`src/rtl/ws2812_matrix_scanner_pkg.sv`:
```
// Shared definitions for the WS2812 matrix scanner: controller command codes
// (the same codes ws2812_rgb_controller decodes) and scanner state encodings.
package ws2812_matrix_scanner_pkg;

  localparam logic [1:0] CMD_IDLE  = 2'b00;
  localparam logic [1:0] CMD_TX    = 2'b01;
  localparam logic [1:0] CMD_RESET = 2'b10;

  localparam logic [2:0] ST_IDLE       = 3'd0;
  localparam logic [2:0] ST_FETCH      = 3'd1;
  localparam logic [2:0] ST_START      = 3'd2;
  localparam logic [2:0] ST_ADVANCE    = 3'd3;
  localparam logic [2:0] ST_LOAD       = 3'd4;
  localparam logic [2:0] ST_WAIT_DATA  = 3'd5;
  localparam logic [2:0] ST_LATCH      = 3'd6;
  localparam logic [2:0] ST_WAIT_LATCH = 3'd7;

  // Command presented to the controller in each scanner state.
  function automatic logic [1:0] state_cmd(input logic [2:0] st);
    case (st)
      ST_START, ST_ADVANCE, ST_LOAD, ST_WAIT_DATA: state_cmd = CMD_TX;
      ST_LATCH, ST_WAIT_LATCH:                     state_cmd = CMD_RESET;
      default:                                     state_cmd = CMD_IDLE;
    endcase
  endfunction

endpackage

```
`src/rtl/ws2812_matrix_addr_gen.sv`:
```
// Raster row/column counters for the matrix scanner. Produces the framebuffer
// read address (with optional serpentine column mirroring on odd rows) and a
// flag marking the last pixel of the frame. Stepping past the last pixel wraps
// back to (0,0).
module ws2812_matrix_addr_gen #(
  parameter int WIDTH      = 4,
  parameter int HEIGHT     = 1,
  parameter int SERPENTINE = 0,
  parameter int COORD_W    = 8
) (
  input  logic               clk,
  input  logic               rst,
  input  logic               clear,
  input  logic               step,
  output logic [COORD_W-1:0] fb_row,
  output logic [COORD_W-1:0] fb_column,
  output logic               last
);

  // One bit wider than the address so WIDTH/HEIGHT = 2**COORD_W compare correctly.
  localparam logic [COORD_W:0]   WIDTH_EXT  = (COORD_W+1)'(WIDTH);
  localparam logic [COORD_W:0]   HEIGHT_EXT = (COORD_W+1)'(HEIGHT);
  localparam logic [COORD_W:0]   ONE_EXT    = (COORD_W+1)'(1);
  localparam logic [COORD_W-1:0] ONE        = COORD_W'(1);
  localparam logic [COORD_W-1:0] COL_MAX    = COORD_W'(WIDTH - 1);

  logic [COORD_W-1:0] row;
  logic [COORD_W-1:0] col;
  logic               col_end;
  logic               row_end;

  assign col_end = ({1'b0, col} + ONE_EXT) >= WIDTH_EXT;
  assign row_end = ({1'b0, row} + ONE_EXT) >= HEIGHT_EXT;
  assign last    = col_end && row_end;

  assign fb_row    = row;
  assign fb_column = ((SERPENTINE != 0) && row[0]) ? (COL_MAX - col) : col;

  // Raster counters: column first, row on column wrap, both wrap after the last pixel.
  always_ff @(posedge clk) begin
    // NOTE: registers take non-blocking assignments so every flop samples the
    // pre-edge values, independent of statement order.
    if (rst || clear) begin
      row <= '0;
      col <= '0;
    end else if (step) begin
      if (!col_end) begin
        col <= col + ONE;
      end else begin
        col <= '0;
        row <= row_end ? '0 : row + ONE;
      end
    end
  end

endmodule

```
`src/rtl/ws2812_matrix_scanner.sv`:
```
// Frame refresh sequencer: walks the framebuffer in raster order, latches each
// pixel colour and hands it to the WS2812 controller through the TX/RESET
// command handshake, closing every frame with a RESET latch command.
module ws2812_matrix_scanner
  import ws2812_matrix_scanner_pkg::*;
#(
  parameter int WIDTH      = 4,
  parameter int HEIGHT     = 1,
  parameter int SERPENTINE = 0,
  parameter int COORD_W    = 8
) (
  input  logic               clk,
  input  logic               rst,
  input  logic               enable,
  output logic [COORD_W-1:0] fb_row,
  output logic [COORD_W-1:0] fb_column,
  input  logic [7:0]         fb_r,
  input  logic [7:0]         fb_g,
  input  logic [7:0]         fb_b,
  output logic [7:0]         r,
  output logic [7:0]         g,
  output logic [7:0]         b,
  output logic [1:0]         cmd,
  input  logic               cmd_req,
  input  logic               data_req,
  output logic               busy,
  output logic               frame_done
);

  logic [2:0] state;
  logic [2:0] state_nxt;
  logic       last;
  logic       addr_step;
  logic       addr_clear;

  // Counters step only in ADVANCE; IDLE holds them at (0,0) for the next frame.
  assign addr_step  = (state == ST_ADVANCE);
  assign addr_clear = (state == ST_IDLE);
  assign cmd        = state_cmd(state);

  ws2812_matrix_addr_gen #(
    .WIDTH      (WIDTH),
    .HEIGHT     (HEIGHT),
    .SERPENTINE (SERPENTINE),
    .COORD_W    (COORD_W)
  ) u_addr_gen (
    .clk       (clk),
    .rst       (rst),
    .clear     (addr_clear),
    .step      (addr_step),
    .fb_row    (fb_row),
    .fb_column (fb_column),
    .last      (last)
  );

  // Next-state logic; each wait state reacts only to the strobe it waits for.
  always_comb begin
    // NOTE: default first so every path assigns state_nxt and no latch is inferred.
    state_nxt = state;
    case (state)
      ST_IDLE:       if (enable) state_nxt = ST_FETCH;
      ST_FETCH:      state_nxt = ST_START;
      ST_START:      if (cmd_req) state_nxt = ST_ADVANCE;
      ST_ADVANCE:    state_nxt = last ? ST_LATCH : ST_LOAD;
      ST_LOAD:       state_nxt = ST_WAIT_DATA;
      ST_WAIT_DATA:  if (data_req) state_nxt = ST_ADVANCE;
      ST_LATCH:      if (cmd_req) state_nxt = ST_WAIT_LATCH;
      ST_WAIT_LATCH: if (cmd_req) state_nxt = enable ? ST_FETCH : ST_IDLE;
      default:       state_nxt = ST_IDLE;
    endcase
  end

  // State, status flags and colour registers; colour changes only in FETCH/LOAD.
  always_ff @(posedge clk) begin
    if (rst) begin
      state      <= ST_IDLE;
      busy       <= 1'b0;
      frame_done <= 1'b0;
      r          <= '0;
      g          <= '0;
      b          <= '0;
    end else begin
      state      <= state_nxt;
      busy       <= (state_nxt != ST_IDLE);
      frame_done <= (state == ST_WAIT_LATCH) && cmd_req;
      if ((state == ST_FETCH) || (state == ST_LOAD)) begin
        r <= fb_r;
        g <= fb_g;
        b <= fb_b;
      end
    end
  end

endmodule

```
`config.mk`:
```
export PLATFORM = asap7
export DESIGN_NAME = ws2812_matrix_scanner
export DESIGN_NICKNAME = d
export VERILOG_FILES = /design/src/rtl/ws2812_matrix_scanner_pkg.sv /design/src/rtl/ws2812_matrix_addr_gen.sv /design/src/rtl/ws2812_matrix_scanner.sv
export SDC_FILE = /design/constraint.sdc
export NUM_CORES = 1
export LEC_CHECK = 0
export BUFFER_PORTS_ARGS = -buffer_cell BUFx2_ASAP7_75t_R
export CAP_MARGIN = 40
export CORE_ASPECT_RATIO = 1.4
export CORE_MARGIN = 2
export CORE_UTILIZATION = 49
export CORNER = WC
export CTS_CLUSTER_SIZE = 28
export DETAILED_ROUTE_END_ITERATION = 8
export PLACE_DENSITY = 0.8
export SYNTH_ARGS = -nofsm -noshare
export SYNTH_HDL_FRONTEND = slang
export SYNTH_HIERARCHICAL = 1
export SYNTH_MINIMUM_KEEP_SIZE = 0
export SYNTH_SLANG_ARGS = --single-unit
```
`constraint.sdc`:
```
# times in ps, capacitances in fF
create_clock -name clk -period 393 [get_ports clk]
set_input_delay 58.95 -clock clk [delete_from_list [all_inputs] [get_ports clk]]
set_output_delay 58.95 -clock clk [all_outputs]
set_load 0.5 [all_outputs]
```
==> After elaboration in Yosys (flattened, before gate mapping) <==
Cells that the tools add are included.
{ "totals": {"reg_bits": 45, "inputBits": 29, "elab_cells": 41} }
{ "op_classes": {"addsub": 4, "order_cmp": 2, "eq_ne": 7, "n_mux": 11, "reduce_logical": 9} }
{ "op_table": {"columns": ["cell", "count"], "rows": [
  ["one-hot mux 3 bit (8 select lines)", 1],
  ["adder 8 x 1 -> 9 bit (second input constant)", 2],
  ["adder 8 x 1 -> 8 bit (second input constant)", 2],
  ["two-way mux 8 bit", 2],
  ["two-way mux 3 bit", 5],
  ["== test 3 bit (second input constant)", 4],
  ["greater-or-equal comparator 9 x 1 -> 1 bit (second input constant)", 1],
  ["greater-or-equal comparator 9 x 3 -> 1 bit (second input constant)", 1],
  ["== test 3 x 2 -> 1 bit (second input constant)", 2],
  ["one-hot mux 2 bit (2 select lines)", 1],
  ["OR reduction 4 bit", 1],
  ["== test 3 x 1 -> 1 bit (second input constant)", 1],
  ["zero test 3 bit", 1],
  ["nonzero test 3 bit", 1],
  ["logical AND 1 bit", 2],
  ["logical OR 1 bit", 2],
  ["two-way mux 2 bit", 1],
  ["AND reduction 2 bit", 1],
  ["OR reduction 2 bit", 1],
  ["two-way mux 1 bit", 1]
]} }

==> Logic depth before layout (Yosys ltp) <==
Gate-level depths: netlist of the first run.
{ "logic_depth": {"depth_word": 6, "mapped_depth": 6, "depth_no_buf": 5} }

==> By module <==
Netlist of the first run, hierarchy kept.
{ "modules_own_cells": {"columns": ["mod", "instances", "cells_each", "area_per_inst_um2", "seq_area_each_um2"], "rows": [
  ["ws2812_matrix_scanner", 1, 171, 21.768, 8.456],
  ["ws2812_matrix_addr_gen", 1, 27, 2.552, 0.583]
]} }

==> Least setup slack after synthesis of the first run <==
No wires, ideal clock.
{ "synth_timing": {"path_kind": "reg-to-reg", "from": "reg state[0]", "to": "reg b[5]", "setup_time_ps": 26.9, "arrival_ps": 307.5, "t_required_ps": 366.1, "slack_ps": 58.6, "stages_incl_launch_ff": 7, "n_path_buf": 3, "period_less_slack_ps": 334.4, "path_cell_list": "DFFHQNx1 -> BUFx6f -> XOR2x2 -> BUFx6f -> AO21x1 -> OA211x2 -> BUFx6f"} }
{ "synth_between": {"elab_chain_cells": 2, "word_cells_on_any_way": 3} }
{ "synth_lines": {"columns": ["element", "line", "source"], "rows": [
  ["from (decl)", "ws2812_matrix_scanner.sv:30", "logic [2:0] state;"],
  ["from (signal assigned)", "ws2812_matrix_scanner.sv:83", "state <= state_nxt;"],
  ["== test 3 x 1 -> 1 bit / == test 3 bit (equally long branches)", "ws2812_matrix_scanner.sv:86", "if ((state == ST_FETCH) || (state == ST_LOAD)) begin"],
  ["logical OR 1 bit *", "ws2812_matrix_scanner.sv:86", null],
  ["to (signal assigned)", "ws2812_matrix_scanner.sv:81", "b <= '0;"],
  ["to (signal assigned)", "ws2812_matrix_scanner.sv:89", "b <= fb_b;"],
  ["to (decl)", "ws2812_matrix_scanner.sv:22", "output logic [7:0] b,"]
]} }
Mark *: on every way between the ends. The rest lies on a longest branch, timed or not.
A chain may end at the register's enable or synchronous reset.

==> Final worst setup path of the first run <==
{ "layout_timing": {"from": "reg state[1]", "to": "out cmd[0]"} }
{ "layout_between": {"elab_chain_cells": 3, "word_cells_on_any_way": 9} }
{ "layout_lines": {"columns": ["element", "line", "source"], "rows": [
  ["== test 3 x 2 -> 1 bit / == test 3 bit (equally long branches)", "ws2812_matrix_scanner_pkg.sv:20", "case (st)"],
  ["OR reduction 4 bit / OR reduction 2 bit (equally long branches)", "ws2812_matrix_scanner_pkg.sv:20", null],
  ["one-hot mux 2 bit (2 select lines) *", "ws2812_matrix_scanner_pkg.sv:20", null],
  ["to (decl)", "ws2812_matrix_scanner.sv:23", "output logic [1:0] cmd,"]
]} }
Marks and branches as above.

==> reports/qor.txt, run 1 <==
largest net degree at the start of global routing -> 34
cts hold-fix bufs -> 0
Final GP Congestion -> 0.554
Max-Cap Viols -> 0
total clock sinks -> 31
Max clock buf depth -> 2
Critical Path RT -> 334 ps
Yosys cell types -> 20
# diodes -> 0
number of synthesized register bits -> 31
routed wire length -> 483 um
Synth Cell Area -> 24.3 sq um
Hold Crit Start -> rst
Synth area leader -> DFFHQNx1
core region area -> 47.7 sq um
drt initial violations -> 30
Net Sw Frac -> 27.0%
clk slew on worst S/H paths -> 44 ps
worst reg2reg path startpoint -> state[0]$_SDFF_PP0_
CP peak stage delay -> 103 ps
vias in the first global route -> 1547
post-CTS setup repair buffer count -> 0
CP Data Arrival Time -> 319 ps
Internal Power -> 0.143 mW
total I/O pin count -> 73
Pleak -> 319 nW
CP Launch Point -> state[1]$_SDFF_PP0_
Worst slew margin -> 61.6%
synthesis-to-layout area growth -> 9.71%
RSZ-0062 raised after global routing -> false
post-DP HPWL -> 397 um
Final min period -> 378 ps
DRC viols -> 0
R2R setup slack -> 52 ps
htree depth -> 2
period utilisation layout -> 96.1%
startpoint types -> flop
cell row count -> 30
NetSw -> 0.0529 mW
top cells by area, synth -> DFFHQNx1 (37%), BUFx6f (14%), OA211x2 (12%), AO21x1 (10%), BUFx2 (7.8%)
fin. max-slew vios -> 0
worst slew pin tran -> 123 ps
number of cells on the worst reg-to-reg path -> 3
power share of the sequential group -> 47.2%
Die W -> 9.95 um
crit path max-delay cell type -> DFFHQNx2
Synth top cells by count -> INVx1 (32), DFFHQNx1 (31), AO21x1 (29), BUFx2 (26)
TritonCTS clock tree -> done
worst vdd ir -> 3.41 mV
crit path kind -> flop to primary output
Avg Inst Size Synth -> 0.123 sq um
gr usage total -> 4.81%
Vias -> 1564
Via density -> 5.36
Seq/Total Area, Yosys -> 37.2%
worst hold path class -> input pin to flop
status -> finished, final reports clean
Critical Path End Type -> primary output
WL/cell -> 1.65 um
Setup Viol. Count Final -> 0
Pwr per Cell Area -> 7340 nW/um^2
reg2reg end -> b[1]$_SDFFE_PP0P_
fraction of layout cells with a size suffix above 1 -> 46.1%
last element of the critical path -> cmd[0]
die area -> 123 sq um
worst path cell trace -> BUFx6f > XOR2x2 > BUFx2
Nets -> 260
setup TNS -> 0 ps
logic gate share of total power -> 31.1%
Final Util -> 56.0%
global-route wire length before repair -> 755 um
chip height -> 12.3 um
Clk Latency, worst-skew pair -> 73 ps
Root Buffer -> BUFx2
Clk pwr share -> 21.7%
Port Buffers -> 58
Syn Inst Count -> 198
Setup Skew -> 6.25 ps
Main synth FF type -> DFFHQNx1
TritonRoute pass-1 iters -> 4
total grt overflow -> 0
final-report hold violation count -> 0
most common cell in the netlist -> INVx1
TritonCTS Buffers -> 5
top cell type's share of synthesized area -> 37.2%
Post-synth ARST share -> 0%
Initial Util -> 51.0%
Final ANT Viol Nets -> 0
Max Freq -> 2650 MHz
critical path fanouts, max -> 33
yosys warns -> 33
-- cell families (layout without fill, tap and decap cells) --
| group | Yosys count | in the layout | synth area share, % |
|---|---|---|---|
| buffers and inverters | 85 | 106 | 28.7 |
| AOI/OAI and AO/OA | 57 | 57 | 24.1 |
| DFF | 31 | 31 | 37.2 |
| and+or+nand+nor | 21 | 21 | 7.91 |
| xor gates and xnor gates | 3 | 3 | 1.98 |
| other | 1 | 14 | 0.180 |
-- per-stage QoR --
stage               setup slack [ps]  std cells  hold WS (ps)  total power [mW]  area, sq um
floorplan                       58.6        211          50.3             0.162         24.9
global placement                49.4        284          99.4             0.156         26.0
detailed placement              49.3        284          98.6             0.157         26.0
CTS                            0.126        292          10.3             0.197         26.7
global route                    1.20        292          6.27             0.204         26.7
finish                          15.4        292          12.3             0.196         26.7
-- flip-flops by register name (all words and copies together), names as in the netlist --
name                  flops
busy                      1
frame_done                1
g                         8
u_addr_gen/fb_column      2
b                         8
r                         8
state                     3
-- cells in the final DEF (no fill, tap or decap) --
| master | instances |
|---|---|
| BUFx2 | 66 |
| INVx1 | 32 |
| DFFHQNx1 | 30 |
| AO21x1 | 29 |
| OA211x2 | 24 |
| TIELOx1 | 14 |
| NOR2x1 | 5 |
| OR3x1 | 5 |
| XOR2x2 | 3 |
| NAND2x1 | 3 |
| OR2x2 | 3 |
| INVx2 | 3 |
| AND3x1 | 2 |
| AND4x1 | 2 |
| BUFx4f | 2 |
| BUFx6f | 2 |
| NAND2x2 | 1 |
| OA21x2 | 1 |
| AO22x1 | 1 |
| AOI21x1 | 1 |
| BUFx3 | 1 |
| DFFHQNx2 | 1 |
| AOI211x1 | 1 |
-- timing repair --
item / CTS / global route
setup endpoints to repair: 1 / 1
resized for setup: 3 / 1
endpoints found under the hold margin: 0 / 0
cloned: 0 / 0
-- layout make-up --
cell class,instances,area (sq um)
multi-input cells,81,8.27
well taps,60,1.75
clock buffers,8,0.671
tie cells,14,0.612
fillers,282,21.0
inverters,35,1.57
repair buffers,63,4.75
flip-flops and latches,31,9.05
-- power groups by stage --
stage | Clock [mW] | Sequential (mW) | Combinational, mW
after global placement | 0 | 0.0954 | 0.0609
final | 0.0426 | 0.0924 | 0.0609
after CTS | 0.0432 | 0.0924 | 0.0617
after global routing | 0.0457 | 0.0929 | 0.0650
after detailed placement | 0 | 0.0956 | 0.0613
after floorplan | 0 | 0.0955 | 0.0670
-- worst max-delay path: cells and delay by family, from the launching register on --
kind | cells | cell delay [ps]
xor gates and xnor gates | 1 | 59
buffers and inverters | 2 | 79
DFF | 1 | 103
-- metal layers --
layer	GRT usage, %	part of all wire, %	vias up	routed length [um]
M5	2.44	7.9	0	38
M2	9.30	37	758	178
M6	0	0	0	0
M7	0	0	-	0
M1	-	-	653	-
M4	3.00	11	40	55
M3	8.97	44	113	212
-- worst min-delay path by stage --
stage                                      to  depth (start not counted)
after detailed placement  state[2]$_SDFF_PP0_                          2
final                     state[2]$_SDFF_PP0_                          2
after floorplan           state[2]$_SDFF_PP0_                          1
after global routing      state[2]$_SDFF_PP0_                          2
after CTS                 state[2]$_SDFF_PP0_                          2
after global placement    state[2]$_SDFF_PP0_                          2
Power figures use the tool's default switching activity.
==> run 2, diff against run 1 <==
PLACE_DENSITY = 0.83   (was 0.8)
clock period = 415 ps   (was 393 ps; I/O delays follow)
==> run 2 against run 1 <==
  * Routed wire length unchanged
  * Sequential cell count unchanged
  * Critical path depth did not move
  * Global-route usage is 0.096 points lower
  * Core utilization decreased by 0.70 points
  * Worst hold slack better by 7.4 ps
  * Largest power group unchanged
==> reports/qor.txt, run 2 (synthesis results as in run 1) <==
status -> finished, final reports clean
post-CTS setup repair buffer count -> 0
final-report hold violation count -> 0
CP Data Arrival Time -> 330 ps
length of routed M3 wiring -> 209 um
Via density -> 5.50
Pleak -> 312 nW
Nets -> 260
Max-Cap Viols -> 0
total I/O pin count -> 73
Port Buffers -> 58
post-cts sizing count -> 0
synthesis-to-layout area growth -> 8.34%
Critical Path RT -> 353 ps
Clk pwr share -> 18.2%
cell row count -> 30
period utilisation layout -> 94.6%
Final ANT Viol Nets -> 0
fraction of layout cells with a size suffix above 1 -> 45.7%
Max Freq -> 2550 MHz
R2R setup slack -> 63 ps
logic gate share of total power -> 32.3%
most frequent cells in the layout -> BUFx2 (67), INVx1 (32), DFFHQNx1 (30), AO21x1 (29), OA211x2 (24)
Crit path max-delay family -> flip-flops
Power Total -> 0.177 mW
Max clock buf depth -> 2
Setup Skew -> 5.07 ps
most common cell after layout, fill and taps aside -> BUFx2
Internal Power -> 0.128 mW
Worst slew margin -> 55.1%
crit path max-delay cell type -> DFFHQNx2
Final GP Congestion -> 0.518
post-DP HPWL -> 389 um
# diodes -> 0
htree depth -> 2
core region area -> 47.7 sq um
fin. max-slew vios -> 0
worst slew pin tran -> 144 ps
startpoint types -> flop
total clock sinks -> 31
TritonCTS clock tree -> done
setup TNS -> 0 ps
Die W -> 9.95 um
WL/cell -> 1.67 um
TritonCTS Buffers -> 5
global-route wire length before repair -> 746 um
WL M4 -> 58 um
Net Sw Frac -> 27.4%
Buf+Inv Stages, Crit Path -> 2
TritonRoute pass-1 iters -> 2
die area -> 123 sq um
total grt overflow -> 0
NetSw -> 0.0483 mW
M2 Wirelength -> 179 um
cts hold-fix bufs -> 0
Clk Latency, worst-skew pair -> 71 ps
chip height -> 12.3 um
Critical Path End Type -> primary output
drt initial violations -> 66
RSZ-0062 raised after global routing -> false
Vias -> 1594
gr usage total -> 4.72%
Initial Util -> 51.0%
worst path cell trace -> BUFx4f > XOR2x2 > BUFx2
routed wire length -> 483 um
clk slew on worst S/H paths -> 41 ps
Pwr per Cell Area -> 6700 nW/um^2
power share of the sequential group -> 49.5%
worst vdd ir -> 2.74 mV
Root Buffer -> BUFx2
largest net degree at the start of global routing -> 34
largest registers -> b: 8 flops, g: 8 flops, r: 8 flops
worst hold path class -> input pin to flop
crit path kind -> flop to primary output
Setup Viol. Count Final -> 0
vias in the first global route -> 1586
critical path fanouts, max -> 33
DRC viols -> 0
Final min period -> 393 ps
CP peak stage delay -> 102 ps
==> run 2: routing by layer <==
| metal | share of wire [%] | global-route usage (%) | vias up |
|---|---|---|---|
| M1 | - | - | 651 |
| M2 | 37 | 8.75 | 799 |
| M3 | 43 | 8.82 | 105 |
| M4 | 12 | 3.46 | 39 |
| M5 | 7.5 | 2.24 | 0 |
| M6 | 0 | 0 | 0 |
| M7 | 0 | 0 | - |
==> run 2: stage by stage <==
stage | std cells | util [%] | area, sq um | hold WS (ps) | worst slack, ps
after floorplan | 211 | - | 24.9 | 53.6 | 80.6
after detailed placement | 284 | 54.3 | 25.9 | 103 | 66.2
final | 290 | 55.3 | 26.3 | 19.7 | 22.4
after CTS | 290 | 55.2 | 26.3 | 15.8 | 8.33
after global placement | 284 | 54.3 | 25.9 | 103 | 68.2
after global routing | 290 | 55.3 | 26.3 | 12.4 | 7.18
==> run 2: layout make-up <==
type                    instances  area (sq um)
clock buffers                   6         0.437
well taps                      60          1.75
tie cells                      14         0.612
fillers                       279          21.3
flip-flops and latches         31          9.05
inverters                      35          1.57
repair buffers                 63          4.65
multi-input cells              81          8.27
==> run 2: power groups by stage <==
stage	logic (mW)	clock network [mW]	registers (mW)
after floorplan	0.0634	0	0.0904
after global placement	0.0571	0	0.0903
after detailed placement	0.0577	0	0.0904
after CTS	0.0578	0.0328	0.0874
after global routing	0.0611	0.0351	0.0878
final	0.0570	0.0321	0.0874
==> run 2: path summary, 6_finish.rpt <==
check	cells after the start	from	end
max	3	state[1]$_SDFF_PP0_	cmd[0]
min	2	rst	state[2]$_SDFF_PP0_
max reg2reg	6	state[0]$_SDFF_PP0_	u_addr_gen/fb_column[0]$_SDFFE_PP0P_
min reg2reg	2	b[0]$_SDFFE_PP0P_	b[0]$_SDFFE_PP0P_
==> run 3, diff against run 2 <==
clock period = 400 ps   (was 415 ps; I/O delays follow)
==> run 3 against run 2 <==
  * First-iteration DRC count fell by 20%
  * Sequential cell count stayed put
  * Sequential share of layout area down 0.38 points
  * Final cell count up 0.69%
  * Sequential power rose by 3.8%
  * Critical path depth is the same
  * Routed wire length shrank 2.7%
  * Setup slack got worse by 3.4 ps
==> reports/qor.txt, run 3 (synthesis results as in run 1) <==
status -> finished, final reports clean
R2R setup slack -> 52 ps
cell row count -> 30
Final ANT Viol Nets -> 0
TritonCTS clock tree -> done
Setup Slack @ Placement -> 51.5 ps
cts hold-fix bufs -> 0
Final min period -> 381 ps
CP Data Arrival Time -> 321 ps
Vias -> 1610
setup slack after layout -> 19.0 ps
Pwr per Cell Area -> 7210 nW/um^2
worst reg2reg path startpoint -> state[0]$_SDFF_PP0_
fraction of layout cells with a size suffix above 1 -> 46.1%
last element of the critical path -> cmd[0]
reg2reg end -> b[0]$_SDFFE_PP0P_
Power Total -> 0.192 mW
htree depth -> 2
gr usage total -> 4.66%
most common cell after layout, fill and taps aside -> BUFx2
fin. max-slew vios -> 0
Initial Util -> 51.0%
post-route insts no fill -> 292
placed cells -> 284
M3 usage -> 8.00%
synthesis-to-layout area growth -> 9.53%
cell area after layout -> 26.6 sq um
total grt overflow -> 0
TritonRoute pass-1 iters -> 4
Setup Viol. Count Final -> 0
post-DP HPWL -> 388 um
CP Launch Point -> state[1]$_SDFF_PP0_
Critical Path End Type -> primary output
Setup Skew -> 6.62 ps
# diodes -> 0
RSZ-0062 raised after global routing -> false
Clk Latency, worst-skew pair -> 73 ps
Final GP Congestion -> 0.544
worst path cell trace -> BUFx6f > XOR2x2 > BUFx2
vias in the first global route -> 1490
worst vdd ir -> 4.17 mV
Root Buffer -> BUFx2
Via density -> 5.51
largest net degree at the start of global routing -> 34
Die W -> 9.95 um
Pleak -> 318 nW
crit path max-delay cell type -> DFFHQNx2
routed wire length -> 470 um
CP peak stage delay -> 104 ps
core region area -> 47.7 sq um
M4 usage -> 3.39%
DRC viols -> 0
Nets -> 260
TritonCTS Buffers -> 5
period utilisation layout -> 95.2%
DP Area -> 25.9 sq um
Max-Cap Viols -> 0
global-route wire length before repair -> 742 um
worst hold path class -> input pin to flop
most frequent cells in the layout -> BUFx2 (67), INVx1 (32), DFFHQNx1 (30), AO21x1 (29), OA211x2 (24)
total I/O pin count -> 73
startpoint types -> flop
Final Util -> 55.9%
Top Usage Layer GRT -> M2
Port Buffers -> 58
setup TNS -> 0 ps
worst slew pin tran -> 136 ps
clk slew on worst S/H paths -> 45 ps
M2 Use GR -> 9.29%
crit path kind -> flop to primary output
drt initial violations -> 53
post-CTS setup repair buffer count -> 0
WL/cell -> 1.61 um
chip height -> 12.3 um
Worst slew margin -> 57.6%
final-report hold violation count -> 0
critical path fanouts, max -> 33
Fin Hold WS -> 12.5 ps
Max Freq -> 2620 MHz
largest registers -> b: 8 flops, g: 8 flops, r: 8 flops
Hold Crit Start -> rst
total clock sinks -> 31
number of cells on the worst reg-to-reg path -> 4
die area -> 123 sq um
Critical Path RT -> 340 ps
Max clock buf depth -> 2
[run 3: cell types whose count changed in the layout (fill, tap and decap cells not counted), sizes merged]
cell	before	now
BUF	69	71
[run 3: worst min path at each step]
stage	slack [ps]	cells past startpoint	endpoint
floorplan	51	1	state[2]$_SDFF_PP0_
global placement	99	2	state[2]$_SDFF_PP0_
detailed placement	98	2	state[2]$_SDFF_PP0_
CTS	9	2	state[2]$_SDFF_PP0_
global route	8	2	state[2]$_SDFF_PP0_
finish	12	2	state[2]$_SDFF_PP0_
[run 3: final cells by class]
| class | instances | area, sq um |
|---|---|---|
| sequential | 31 | 9.05 |
| fill | 276 | 21.0 |
| timing repair buffer | 63 | 4.71 |
| multi-input combinational | 81 | 8.27 |
| clock buffer | 8 | 0.671 |
| tie | 14 | 0.612 |
| tap | 60 | 1.75 |
| inverter | 35 | 1.57 |
[run 3: where the power goes]
group	total (mW)	internal (mW)	switching [mW]
sequential	0.0907	0.0877	0.00294
clock	0.0420	0.0189	0.0231
combinational	0.0592	0.0334	0.0256
total	0.192	0.140	0.0516
[run 3: critical path: cells and delay by family (launching register included)]
kind,cells,cell delay (ps)
flops,1,104
buf+inv,2,78
xor+xnor,1,61
[run 3: timing repair]
action	CTS	global route
setup endpoints to repair	1	1
resized for setup	2	2
pin swaps	0	0
[run 3: layer usage]
metal,share of wire [%],vias up,wire length [um]
M1,-,653,-
M2,37,801,172
M5,8.7,0,41
M7,0,-,0
M4,13,39,62
M3,41,117,194
M6,0,0,0
